===== src/rtl/via_pkg.sv =====
// Shared definitions for the via-port arbiter: flit field layout, id width
// and the output-stage state encoding.
package via_pkg;

    // Width of the flit id field.
    localparam int ID_WIDTH = 8;

    // Flit layout, MSB to LSB: {src node, dst node, id, payload}.
    // The arbiter never looks inside a flit. These helpers exist so that
    // sources and checkers agree on where each field lives.
    function automatic int src_lsb(input int width, input int addr_w);
        return width - addr_w;
    endfunction

    function automatic int dst_lsb(input int width, input int addr_w);
        return width - 2 * addr_w;
    endfunction

    function automatic int id_lsb(input int width, input int addr_w);
        return width - 2 * addr_w - ID_WIDTH;
    endfunction

    function automatic int data_lsb();
        return 0;
    endfunction

    function automatic int data_width(input int width, input int addr_w);
        return width - 2 * addr_w - ID_WIDTH;
    endfunction

    // Occupancy of the one-entry output stage.
    typedef enum logic {
        EMPTY = 1'b0,
        FULL  = 1'b1
    } out_state_e;

endpackage


===== src/rtl/via_rr_arbiter.sv =====
// Rotating-priority arbiter. It produces a one-hot grant, searching from
// rr_ptr upward with wraparound. The pointer moves to the slot just past
// the winner, and only when the owner tells it a grant was taken.
module via_rr_arbiter
    import via_pkg::*;
#(
    parameter int NUM_REQ = 4,
    parameter int PTR_W   = $clog2(NUM_REQ)
) (
    input  logic               clk,
    input  logic               rst,
    input  logic [NUM_REQ-1:0] i_req,
    input  logic               i_enable,
    input  logic               i_advance,
    output logic [NUM_REQ-1:0] o_grant,
    output logic [PTR_W-1:0]   o_grant_idx
);

    logic [PTR_W-1:0]   r_rr_ptr;
    logic [NUM_REQ-1:0] w_grant;
    logic [PTR_W-1:0]   w_grant_idx;
    logic               w_found;

    // Pick the first valid requester at or after the pointer, modulo NUM_REQ.
    always_comb begin
        w_grant     = '0;
        w_grant_idx = '0;
        w_found     = 1'b0;
        for (int i = 0; i < NUM_REQ; i++) begin
            int k;
            k = int'(r_rr_ptr) + i;
            if (k >= NUM_REQ) begin
                k = k - NUM_REQ;
            end
            if (!w_found && i_req[k]) begin
                w_found     = 1'b1;
                w_grant[k]  = 1'b1;
                w_grant_idx = PTR_W'(k);
            end
        end
        if (!i_enable) begin
            w_grant = '0;
        end
    end

    // Move the pointer past the winner. Without a grant, the pointer holds.
    always_ff @(posedge clk) begin
        if (rst) begin
            r_rr_ptr <= '0;
        end else if (i_advance) begin
            r_rr_ptr <= (w_grant_idx == PTR_W'(NUM_REQ - 1)) ? '0 : w_grant_idx + 1'b1;
        end
    end

    assign o_grant     = w_grant;
    assign o_grant_idx = w_grant_idx;

endmodule


===== src/rtl/via_port_arbiter.sv =====
// Shares one router injection port between NUM_REQ flit sources.
// A round-robin grant loads the winner into a one-entry output register.
// A held flit can drain and be refilled on the same edge, so the port
// sustains one flit per cycle. Each source has a saturating accepted-flit
// counter.
module via_port_arbiter
    import via_pkg::*;
#(
    parameter int NUM_REQ      = 4,
    parameter int WIDTH        = 32,
    parameter int N            = 16,
    parameter int N_ADDR_WIDTH = $clog2(N),
    parameter int CNT_WIDTH    = 16
) (
    input  logic                          clk,
    input  logic                          rst,
    input  logic [NUM_REQ*WIDTH-1:0]        req_data_in,
    input  logic [NUM_REQ*N_ADDR_WIDTH-1:0] req_dest_in,
    input  logic [NUM_REQ-1:0]              req_valid_in,
    output logic [NUM_REQ-1:0]              req_ready_out,
    output logic [WIDTH-1:0]                noc_data_out,
    output logic [N_ADDR_WIDTH-1:0]         noc_dest_out,
    output logic                            noc_valid_out,
    input  logic                            noc_ready_in,
    output logic [NUM_REQ*CNT_WIDTH-1:0]    grant_count_out,
    output logic                            busy
);

    localparam int PTR_W = $clog2(NUM_REQ);

    out_state_e              r_state;
    logic [WIDTH-1:0]        r_noc_data;
    logic [N_ADDR_WIDTH-1:0] r_noc_dest;

    logic                    w_accept_ok;
    logic                    w_arb_enable;
    logic [NUM_REQ-1:0]      w_grant;
    logic [PTR_W-1:0]        w_grant_idx;
    logic                    w_grant_any;
    logic [WIDTH-1:0]        w_sel_data;
    logic [N_ADDR_WIDTH-1:0] w_sel_dest;

    // The stage can take a flit when it is empty or is draining this cycle.
    // While reset is held, no source sees a grant.
    assign w_accept_ok  = (r_state == EMPTY) || noc_ready_in;
    assign w_arb_enable = w_accept_ok && !rst;
    assign w_grant_any  = |w_grant;

    via_rr_arbiter #(
        .NUM_REQ (NUM_REQ),
        .PTR_W   (PTR_W)
    ) u_rr (
        .clk         (clk),
        .rst         (rst),
        .i_req       (req_valid_in),
        .i_enable    (w_arb_enable),
        .i_advance   (w_grant_any),
        .o_grant     (w_grant),
        .o_grant_idx (w_grant_idx)
    );

    // Steer the winning source's flit and destination toward the output register.
    always_comb begin
        w_sel_data = req_data_in[int'(w_grant_idx) * WIDTH +: WIDTH];
        w_sel_dest = req_dest_in[int'(w_grant_idx) * N_ADDR_WIDTH +: N_ADDR_WIDTH];
    end

    // Output-stage FSM: load on a grant, drain to EMPTY when accepted without refill.
    always_ff @(posedge clk) begin
        if (rst) begin
            r_state    <= EMPTY;
            r_noc_data <= '0;
            r_noc_dest <= '0;
        end else begin
            case (r_state)
                EMPTY: begin
                    if (w_grant_any) begin
                        r_state    <= FULL;
                        r_noc_data <= w_sel_data;
                        r_noc_dest <= w_sel_dest;
                    end
                end
                FULL: begin
                    if (w_grant_any) begin
                        // A grant here implies the router took the old flit this cycle.
                        r_noc_data <= w_sel_data;
                        r_noc_dest <= w_sel_dest;
                    end else if (noc_ready_in) begin
                        r_state <= EMPTY;
                    end
                end
                default: r_state <= EMPTY;
            endcase
        end
    end

    // Per-source saturating counters of accepted flits.
    for (genvar gi = 0; gi < NUM_REQ; gi++) begin : g_cnt
        logic [CNT_WIDTH-1:0] r_cnt;

        // Count this source's grants and stick at all-ones.
        always_ff @(posedge clk) begin
            if (rst) begin
                r_cnt <= '0;
            end else if (w_grant[gi] && (r_cnt != {CNT_WIDTH{1'b1}})) begin
                r_cnt <= r_cnt + 1'b1;
            end
        end

        assign grant_count_out[gi*CNT_WIDTH +: CNT_WIDTH] = r_cnt;
    end

    assign req_ready_out = w_grant;
    assign noc_data_out  = r_noc_data;
    assign noc_dest_out  = r_noc_dest;
    assign noc_valid_out = (r_state == FULL);
    assign busy          = noc_valid_out || (|req_valid_in);

endmodule


===== config.mk =====
export PLATFORM = ihp-sg13g2
export DESIGN_NAME = via_port_arbiter
export DESIGN_NICKNAME = d
export VERILOG_FILES = /design/src/rtl/via_pkg.sv /design/src/rtl/via_rr_arbiter.sv /design/src/rtl/via_port_arbiter.sv
export SDC_FILE = /design/constraint.sdc
export NUM_CORES = 1
export LEC_CHECK = 0
export ABC_AREA = 1
export BUFFER_PORTS_ARGS = -buffer_cell sg13g2_buf_2
export CAP_MARGIN = 10
export CORE_MARGIN = 20
export CORE_UTILIZATION = 47
export CTS_BUF_LIST = sg13g2_buf_4 sg13g2_buf_8 sg13g2_buf_16
export CTS_CLUSTER_DIAMETER = 150
export DETAILED_ROUTE_END_ITERATION = 12
export PLACE_DENSITY = 0.85
export SYNTH_ARGS = -nofsm -noshare
export SYNTH_HDL_FRONTEND = slang
export SYNTH_HIERARCHICAL = 1
export SYNTH_SLANG_ARGS = --single-unit

===== constraint.sdc =====
create_clock -name clk -period 1.7 [get_ports clk]
set_input_delay 0.17 -clock clk [delete_from_list [all_inputs] [get_ports clk]]
set_output_delay 0.17 -clock clk [all_outputs]
set_load 0.005 [all_outputs]

==> results_dict.tcl, run 1 <==
set metrics [dict create \
    status "finished with violations" \
    failed_checks "fanout limit, setup timing" \
    synth-warning-count 4 \
    p_clk_share_pct 16.2 \
    timing.max_cap.violations 0 \
    max-clock-path-buffers 2 \
    critical_path.endpoint_type "flip-flop" \
    hpwlAfterDp_mm 25.54 \
    reg2reg_slack_ns -0.20 \
    layout-drive-gt1-share_pct 35.99 \
    grt_max_degree 17 \
    floorplan.core_area_um2 24770 \
    drcViolationCount 0 \
    overflow 0 \
    clock_tree_from_tritoncts "built" \
    most-common-layout-cells "273 x buf_2, 118 x buf_1, 116 x a21oi_1" \
    synth_top_cells_by_area "dfrbpq_1 42%, a21oi_1 9.7%, nand2_1 7.0%" \
    startpoint_to_endpoint_class_of_the_critical_path "reg -> reg" \
    total_power_uw 13430 \
    h-tree-depth 4 \
    worst_setup_hold_path_clk_slew_ns 0.03 \
    setup.worst_path.start_class "flip-flop" \
    post_drt_via_cell_ratio 5.796 \
    synth_largest_area_cell "dfrbpq_1" \
    leak_pwr_uw 0.5677 \
    ir_drop_mv 21.29 \
    finalSetupViolCount 101 \
    worst_slew_margin_rel_pct 90.41 \
    antenna_found_initial 0 \
    crit_end "g_cnt[2].r_cnt[9]" \
    max_fanout_violation_count 1 \
    syn_avg_cell_area_um2 13.79 \
    finalWorstSetupSlack_ns -0.1975 \
    depth_of_the_worst_register_to_register_path 12 \
    drt_iter0_drc 771 \
    maxSlewViolCount 0 \
    die_w_um 200.3 \
    setup_repair_after_global_routing_missed_its_margin "true" \
    dominantRegCellSynth "dfrbpq_1" \
    crit_path_max_fanout 7 \
    final.min_clock_period_ns 1.898 \
    report.final.hold_viol_count 0 \
    critical_path.reg2reg.startpoint "g_cnt[2].r_cnt[1]" \
    netSwitchingFraction_pct 31.68 \
    grt_first_pass_wirelength_mm 48.51 \
    cp_num_buf_inv 2 \
    timing.critical_path.from "g_cnt[2].r_cnt[1]" \
    final_common_cell "buf_2" \
    worst_skew_pair.late_latency_ns 0.30 \
    critical_path_depth 12 \
    power_report.internal_total_uw 9174 \
    min-delay-path-class "in -> reg" \
    cts_inserted_buffers 17 \
    syn_area_um2 12070 \
    fin_worst_skew_ns 0.01333 \
    fillers 1009 \
    floorplan.initialDensity_pct 48.72 \
    routedWlPerCell_um 27.23 \
    dr_total_vias 8149 \
    port_buffers 256 \
    drtPass1Iterations 5 \
    cp_data_required_time_ns 1.88 \
    post-synth-top-area-fraction_pct 41.81 \
    pin_count 257 \
    synthesis.instances 875 \
    clock_tree.root_cell "buf_8" \
    synth_cell_type_count 30 \
    groute.usage.overall_pct 10.57 \
    seq_power_share_pct 30.6 \
    cp_slowest_stage_delay_ns 0.21 \
    power_per_cell_area_nw_per_um2 725.1 \
    fp.dieArea_um2 40100 \
    die_h_um 200.3 \
    n_antenna_cell 0 \
    period_share_pct 111.6 \
    area_growth_pct 53.44 \
    whs_ns 0.06416 \
    yosys_register_bits 103 \
    finish.net_count 1550 \
    tap_cells 0 \
    worstReg2RegEnd "g_cnt[2].r_cnt[9]" \
    arrival_ns 2.08 \
    final_core_utilization_pct 74.76 \
    tightestPinTransition_ns 0.2405 \
    post_cts_hold_buffer_count 0 \
    highest_achievable_clock_rate_mhz 527.0 \
    yosysSeqAreaShare_pct 41.81 \
    total_net_switching_power_uw 4254 \
    place_congestion 0.6542 \
    crit_path_top_delay_cell "dfrbpq_2" \
    cp_cell_sequence "nand2_2 -> nor3_2 -> nand4_1 -> nor3_2 -> nand3_1 -> nor3_2 -> nand3_1 -> buf_4 -> buf_2 -> nand3_1 -> nand2_1 -> nor2_1" \
    antenna_violating_nets_post_route 0 \
    post_route_wl_mm 38.28 \
    cpLargestDelayFamily "simple AND/OR/NAND/NOR gates" \
    p_comb_share_pct 53.2 \
    cts.sinks 103 \
    placement_row_count 41 \
    grt_pass1_vias 7187 \
]
==> worst min path at each step <==
stage,startpoint,end,slack [ns],depth (start not counted)
2_1_floorplan,rst,u_rr/r_rr_ptr[1],0.28,2
4_1_cts,rst,g_cnt[1].r_cnt[7],0.06,2
3_3_place_gp,g_cnt[0].r_cnt[6],g_cnt[0].r_cnt[6],0.29,2
5_1_grt,rst,g_cnt[1].r_cnt[7],0.07,2
6_report,rst,g_cnt[1].r_cnt[7],0.06,2
3_5_place_dp,g_cnt[0].r_cnt[6],g_cnt[0].r_cnt[6],0.29,2
==> per-stage QoR <==
step,area (µm²),setup slack [ns],TNS [ns],std cells
2_1_floorplan,12820,0.05096,0,976
5_1_grt,18520,-0.2951,-21.52,1406
3_3_place_gp,15840,-0.01050,-0.04246,1301
6_report,18520,-0.1975,-10.90,1406
3_5_place_dp,15840,-0.07672,-1.760,1301
4_1_cts,17250,-0.03516,-0.2749,1354
==> state kept, by name, indices dropped and copies added, names as in the netlist <==
signal / flops
g_cnt.r_cnt: 64
noc_valid_out: 1
noc_dest_out: 4
u_rr/r_rr_ptr: 2
noc_data_out: 32
==> layer usage <==
metal	vias up	wire [µm]	global-route usage [%]
Metal1	3934	-	-
Metal3	434	16080	16.83
Metal2	3770	19720	26.27
Metal4	11	2425	0.2122
Metal5	-	59	0
==> cell usage after synthesis, types with 10 or more instances <==
cell type  count
o21ai_1       44
nand2_2       20
inv_1        109
xnor2_1       21
mux2_1        36
nand3_1       53
a22oi_1       37
a21oi_1      129
nor2_1        42
dfrbpq_1     103
nor3_1        15
nand2_1      116
nand2b_1      39
nor3_2        10
buf_1         42
==> power groups by stage <==
stage	combinational, µW	sequential (µW)	clock [µW]
2_1_floorplan	2970	4100	0
3_3_place_gp	4920	4110	0
3_5_place_dp	5060	4120	0
4_1_cts	6020	4100	2190
5_1_grt	7600	4140	2300
6_report	7140	4110	2180
==> what timing repair did <==
action | 4_1_cts | 5_1_grt
gates resized for setup | 53 | 152
endpoints found under the setup margin | 67 | 107
pin swaps | 13 | 82
setup buffers | 27 | 54
==> cell families after synthesis <==
family / count (synthesis) / share of synthesized area [%]
and+or+nand+nor: 328 / 23.45
DFF: 103 / 41.81
xor gates and xnor gates: 21 / 2.526
other: 2 / 0.1203
buffers and inverters: 164 / 9.051
muxes: 36 / 5.413
AOI/OAI and AO/OA: 221 / 17.62
==> worst register-to-register path: cells and delay by family, from the launching register on <==
kind                   cells  stage delay (ns)
DFF                        1             0.21
and+or+nand+nor           10             1.29
buffers and inverters      2             0.26
==> layout make-up <==
| type | count | area, µm² | area share (%) |
|---|---|---|---|
| Clock buffer | 17 | 749.3 | 4.046 |
| Sequential cell | 103 | 5060 | 27.32 |
| Clock inverter | 9 | 48.99 | 0.2645 |
| Timing Repair Buffer | 456 | 4990 | 26.94 |
| Inverter | 112 | 645.9 | 3.488 |
| Tie cell | 103 | 747.5 | 4.036 |
| Multi-Input combinational cell | 606 | 6278 | 33.90 |
Power figures use the tool's default switching activity.
==> run 2, diff against run 1 <==
SETUP_SLACK_MARGIN = 0.5   (was default)
==> results_dict.tcl, run 2 (synthesis results as in run 1) <==
set metrics [dict create \
    status "finished with violations" \
    failed_checks "fanout limit, setup timing" \
    layout-drive-gt1-share_pct 38.32 \
    fin_worst_skew_ns 0.003792 \
    finalSetupViolCount 71 \
    place_ws_ns -0.06852 \
    floorplan.core_area_um2 24770 \
    tap_cells 0 \
    setup.worst_path.start_class "flip-flop" \
    pin_count 257 \
    period_share_pct 109.1 \
    most-common-layout-cells "274 x buf_2, 137 x buf_1, 106 x inv_1" \
    max-clock-path-buffers 2 \
    post_cts_hold_buffer_count 0 \
    h-tree-depth 4 \
    cp_num_buf_inv 7 \
    groute.usage.overall_pct 11.77 \
    crit_path_top_delay_cell "dfrbpq_2" \
    floorplan.initialDensity_pct 48.72 \
    final.min_clock_period_ns 1.854 \
    post_route_wl_mm 38.50 \
    cts_inserted_buffers 17 \
    ir_drop_mv 27.33 \
    placement_row_count 41 \
    largest-register "g_cnt.r_cnt" \
    cp_data_required_time_ns 1.87 \
    n_antenna_cell 0 \
    worst_setup_hold_path_clk_slew_ns 0.03 \
    fillers 921 \
    die_w_um 200.3 \
    timing.max_cap.violations 0 \
    fp.dieArea_um2 40100 \
    cp_slowest_stage_delay_ns 0.23 \
    startpoint_to_endpoint_class_of_the_critical_path "reg -> reg" \
    setup_repair_after_global_routing_missed_its_margin "true" \
    finish.cell_count_without_fillers 1443 \
    post_drt_via_cell_ratio 5.667 \
    report.final.hold_viol_count 0 \
    leak_pwr_uw 0.5468 \
    post-route-cell-area_um2 19230 \
    cpLargestDelayFamily "simple AND/OR/NAND/NOR gates" \
    die_h_um 200.3 \
    port_buffers 256 \
    max_fanout_violation_count 1 \
    antenna_violating_nets_post_route 0 \
    highest_achievable_clock_rate_mhz 539.2 \
    critical_path.endpoint_type "flip-flop" \
    clock_tree.root_cell "buf_8" \
    drtPass1Iterations 4 \
    hpwlAfterDp_mm 26.02 \
    final_core_utilization_pct 77.63 \
    finish.net_count 1581 \
    largest_register_ffs 64 \
    routedWlPerCell_um 26.68 \
    crit_path_max_fanout 8 \
    tightestPinTransition_ns 0.2219 \
    crit_path_most_repeated_cell "nand2_2" \
    place_congestion 0.6688 \
    arrival_ns 2.02 \
    grt_max_degree 17 \
    area_growth_pct 59.34 \
    drcViolationCount 0 \
    drt_iter0_drc 655 \
    min-delay-path-class "in -> reg" \
    worst_skew_pair.late_latency_ns 0.30 \
    grt_pass1_vias 7779 \
    dr_total_vias 8178 \
    final_common_cell "buf_2" \
    cts.sinks 103 \
    power_per_cell_area_nw_per_um2 753.9 \
    overflow 0 \
    finalWorstSetupSlack_ns -0.1545 \
    cp_cell_sequence "buf_2 -> nand2_2 -> o21ai_1 -> nand2_2 -> inv_2 -> nor2_2 -> nand2_2 -> inv_2 -> nand2_2 -> nand3b_1 -> nand2_2 -> nor2_2 -> nor4_2 -> inv_2 -> buf_8 -> buf_16 -> buf_8 -> o21ai_1 -> a21oi_2" \
    clock_tree_from_tritoncts "built" \
    dpl_cell_area_um2 15940 \
    worst_slew_margin_rel_pct 91.15 \
    antenna_found_initial 0 \
    post-place-cells 1288 \
    grt_first_pass_wirelength_mm 53.83 \
    maxSlewViolCount 0 \
]
run 2: cell count changes in the layout (fill, tap and decap cells not counted), moves of 4 or more:
cell      change
nand2_2       +8
a21oi_1      -17
buf_4         +6
inv_2         +6
buf_16        +9
buf_1        +19
nand2_1       -8
nor2_2        -6
dfrbpq_1      -9
nor2_1        +6
a21oi_2      +17
buf_8         -4
dfrbpq_2      +9
run 2: path summary, 6_finish.rpt:
path / endpoint / slack, ns / cells after the start / from
setup / recovery: noc_dest_out[3] / -0.15 / 19 / u_rr/r_rr_ptr[0]
hold / removal: u_rr/r_rr_ptr[0] / 0.12 / 3 / rst
setup reg to reg: noc_dest_out[3] / -0.15 / 19 / u_rr/r_rr_ptr[0]
hold reg to reg: g_cnt[3].r_cnt[1] / 0.31 / 2 / g_cnt[3].r_cnt[1]
run 2: report_power, final:
part / switching (µW) / internal (µW)
registers: 199 / 3930
logic: 3580 / 4590
clock network: 760 / 1440
run 2: cell type report:
cell class                 count  area [µm²]  area share [%]
clock inverter                15       81.65          0.4246
multi-input combinational    606        6365           33.10
sequential                   103        5077           26.40
clock buffer                  17       749.3           3.897
tie                          103       747.5           3.887
timing repair buffer         487        5538           28.80
inverter                     112       673.1           3.500
run 2: worst min-delay path, delay by kind of cell:
| family | cells | cell delay [ns] |
|---|---|---|
| buffers and inverters | 1 | 0.08 |
| AOI/OAI and AO/OA | 2 | 0.12 |
run 2: repair_timing:
action,4_1_cts,5_1_grt
pin swaps,74,42
gates resized for setup,148,76
setup buffers,92,31
setup endpoints to repair,107,107
run 2: routing by layer:
layer	wire length, µm	vias up	global-route usage (%)
Metal1	-	3997	-
Metal2	19600	3799	29.63
Metal3	16330	374	18.14
Metal4	2503	8	0.6478
Metal5	67	-	0
run 2: metrics by stage:
stage / TNS, ns / hold slack [ns] / total power, µW
final: -3.448 / 0.1154 / 14500
after CTS: 0 / 0.07967 / 12790
after floorplan: 0 / 0.2774 / 7331
after detailed placement: -0.6180 / 0.2955 / 9317
after global placement: -0.005348 / 0.2864 / 9173
after global routing: -14.00 / 0.1062 / 15110
==> run 3, diff against run 2 <==
CORE_ASPECT_RATIO = 0.5   (was default)
==> results_dict.tcl, run 3 (synthesis results as in run 1) <==
set metrics [dict create \
    route.metal4.wl_mm 2.757 \
    critical_path.endpoint_type "flip-flop" \
    finish.net_count 1603 \
    timing.max_cap.violations 0 \
    fp.dieArea_um2 40880 \
    netSwitchingFraction_pct 32.12 \
    clock_tree_from_tritoncts "built" \
    placement_row_count 29 \
    startpoint_to_endpoint_class_of_the_critical_path "reg -> reg" \
    drtPass1Iterations 5 \
    largest-register "g_cnt.r_cnt" \
    dr_wl_metal3_mm 13.00 \
    period_share_pct 108.5 \
    cp_data_required_time_ns 1.87 \
    h-tree-depth 4 \
    floorplan.core_area_um2 24780 \
    place_congestion 0.6225 \
    leak_pwr_uw 0.5297 \
    place_ws_ns -0.08948 \
    largest_register_ffs 64 \
    hpwlAfterDp_mm 26.70 \
    grt_pass1_vias 7804 \
    dr_total_vias 8188 \
    arrival_ns 2.02 \
    layout-drive-gt1-share_pct 38.16 \
    drcViolationCount 0 \
    worst_slew_margin_rel_pct 88.20 \
    grt_max_degree 17 \
    cp_cell_sequence "xnor2_1 -> buf_1 -> nand2_2 -> buf_1 -> nand2_2 -> nand2_2 -> o21ai_1 -> nor2_2 -> a21oi_2 -> buf_1 -> nor4_2 -> inv_2 -> buf_8 -> buf_16 -> o21ai_1 -> a21oi_1" \
    fin_worst_skew_ns 0.008221 \
    tap_cells 0 \
    p_clk_share_pct 16.4 \
    status "finished with violations" \
    port_buffers 256 \
    crit_path_max_fanout 8 \
    cts_inserted_buffers 17 \
    floorplan.initialDensity_pct 48.70 \
    p_comb_share_pct 52.7 \
    tightestPinTransition_ns 0.2959 \
    drt_iter0_drc 641 \
    overflow 0 \
    antenna_found_initial 0 \
    post_cts_hold_buffer_count 0 \
    setup_repair_after_global_routing_missed_its_margin "true" \
    finalWorstSetupSlack_ns -0.1444 \
    ir_drop_mv 30.87 \
    power_report.internal_total_uw 9065 \
    whs_ns 0.09882 \
    min-delay-path-class "in -> reg" \
    worst_skew_pair.late_latency_ns 0.30 \
    failed_checks "fanout limit, setup timing" \
    die_h_um 153.3 \
    post_route_wl_mm 37.57 \
    grt_first_pass_wirelength_mm 54.88 \
    max-clock-path-buffers 2 \
    final.min_clock_period_ns 1.844 \
    seq_power_share_pct 30.9 \
    maxSlewViolCount 0 \
    post_drt_via_cell_ratio 5.589 \
    area_growth_pct 59.44 \
    report.final.hold_viol_count 0 \
    highest_achievable_clock_rate_mhz 542.2 \
    die_w_um 266.6 \
    power_per_cell_area_nw_per_um2 694.0 \
    final_common_cell "buf_2" \
    pin_count 257 \
    worst_setup_hold_path_clk_slew_ns 0.03 \
    total_net_switching_power_uw 4290 \
    n_antenna_cell 0 \
    clock_tree.root_cell "buf_8" \
    routedWlPerCell_um 25.64 \
    cts.sinks 103 \
    most-common-layout-cells "279 x buf_2, 166 x buf_1, 109 x inv_1" \
    cp_slowest_stage_delay_ns 0.22 \
    routed.top_layer "Metal5" \
    antenna_violating_nets_post_route 0 \
    metal2Wirelength_mm 21.79 \
    crit_path_top_delay_cell "dfrbpq_2" \
    max_fanout_violation_count 1 \
    setup.worst_path.start_class "flip-flop" \
    finalSetupViolCount 83 \
    groute.usage.overall_pct 11.33 \
]
run 3: cell types whose count changed in the layout (fill, tap and decap cells not counted), moves of 5 or more:
cell / change
nor2_2: +5
buf_2: +5
buf_8: -5
inv_2: -6
nor2_1: -5
buf_1: +29
run 3: worst max-delay path, delay by kind of cell, from the launching register on:
family	cells	cell delay [ns]
buffers and inverters	6	0.61
DFF	1	0.22
and+or+nand+nor	5	0.43
xor gates and xnor gates	1	0.12
AOI/OAI and AO/OA	4	0.33
run 3: path summary, 6_finish.rpt:
path / slack (ns) / end / from / cells past startpoint
setup / recovery: -0.14 / noc_data_out[14] / u_rr/r_rr_ptr[0] / 16
setup reg to reg: -0.14 / noc_data_out[14] / u_rr/r_rr_ptr[0] / 16
hold reg to reg: 0.32 / g_cnt[2].r_cnt[12] / g_cnt[2].r_cnt[12] / 2
hold / removal: 0.1 / noc_valid_out / noc_ready_in / 4
run 3: power by group through the flow:
stage          Combinational (µW)  Sequential [µW]  Clock, µW
3_3_place_gp                 4740             4150          0
4_1_cts                      6120             4110       2220
3_5_place_dp                 4930             4160          0
6_report                     7040             4120       2200
2_1_floorplan                3210             4120          0
5_1_grt                      7530             4150       2320
run 3: cell type report:
cell class                 instances  area [µm²]
multi-input combinational        606        6443
fill                             974        5539
timing repair buffer             509        5450
sequential                       103        5071
clock buffer                      17       749.3
tie                              103       747.5
inverter                         112       700.4
clock inverter                    15       81.65
run 3: timing repair:
action	4_1_cts	5_1_grt
pin swaps	83	68
gates resized for setup	142	98
endpoints found under the setup margin	107	107
setup buffers	104	37
run 3: layer usage:
metal / up-vias / track usage, %
Metal1: 4038 / -
Metal2: 3746 / 32.06
Metal5: - / 0
Metal3: 402 / 14.45
Metal4: 2 / 1.113
run 3: metrics by stage:
step	cells	power, µW	utilization, %	instance area, µm²	TNS, ns
3_5_place_dp	1292	9088	63.99	15860	-3.028
5_1_grt	1465	14000	77.65	19240	-17.29
2_1_floorplan	976	7331	-	13110	0
3_3_place_gp	1292	8885	63.99	15860	0
4_1_cts	1428	12450	73.95	18330	-0.6901
6_report	1465	13350	77.65	19240	-7.250
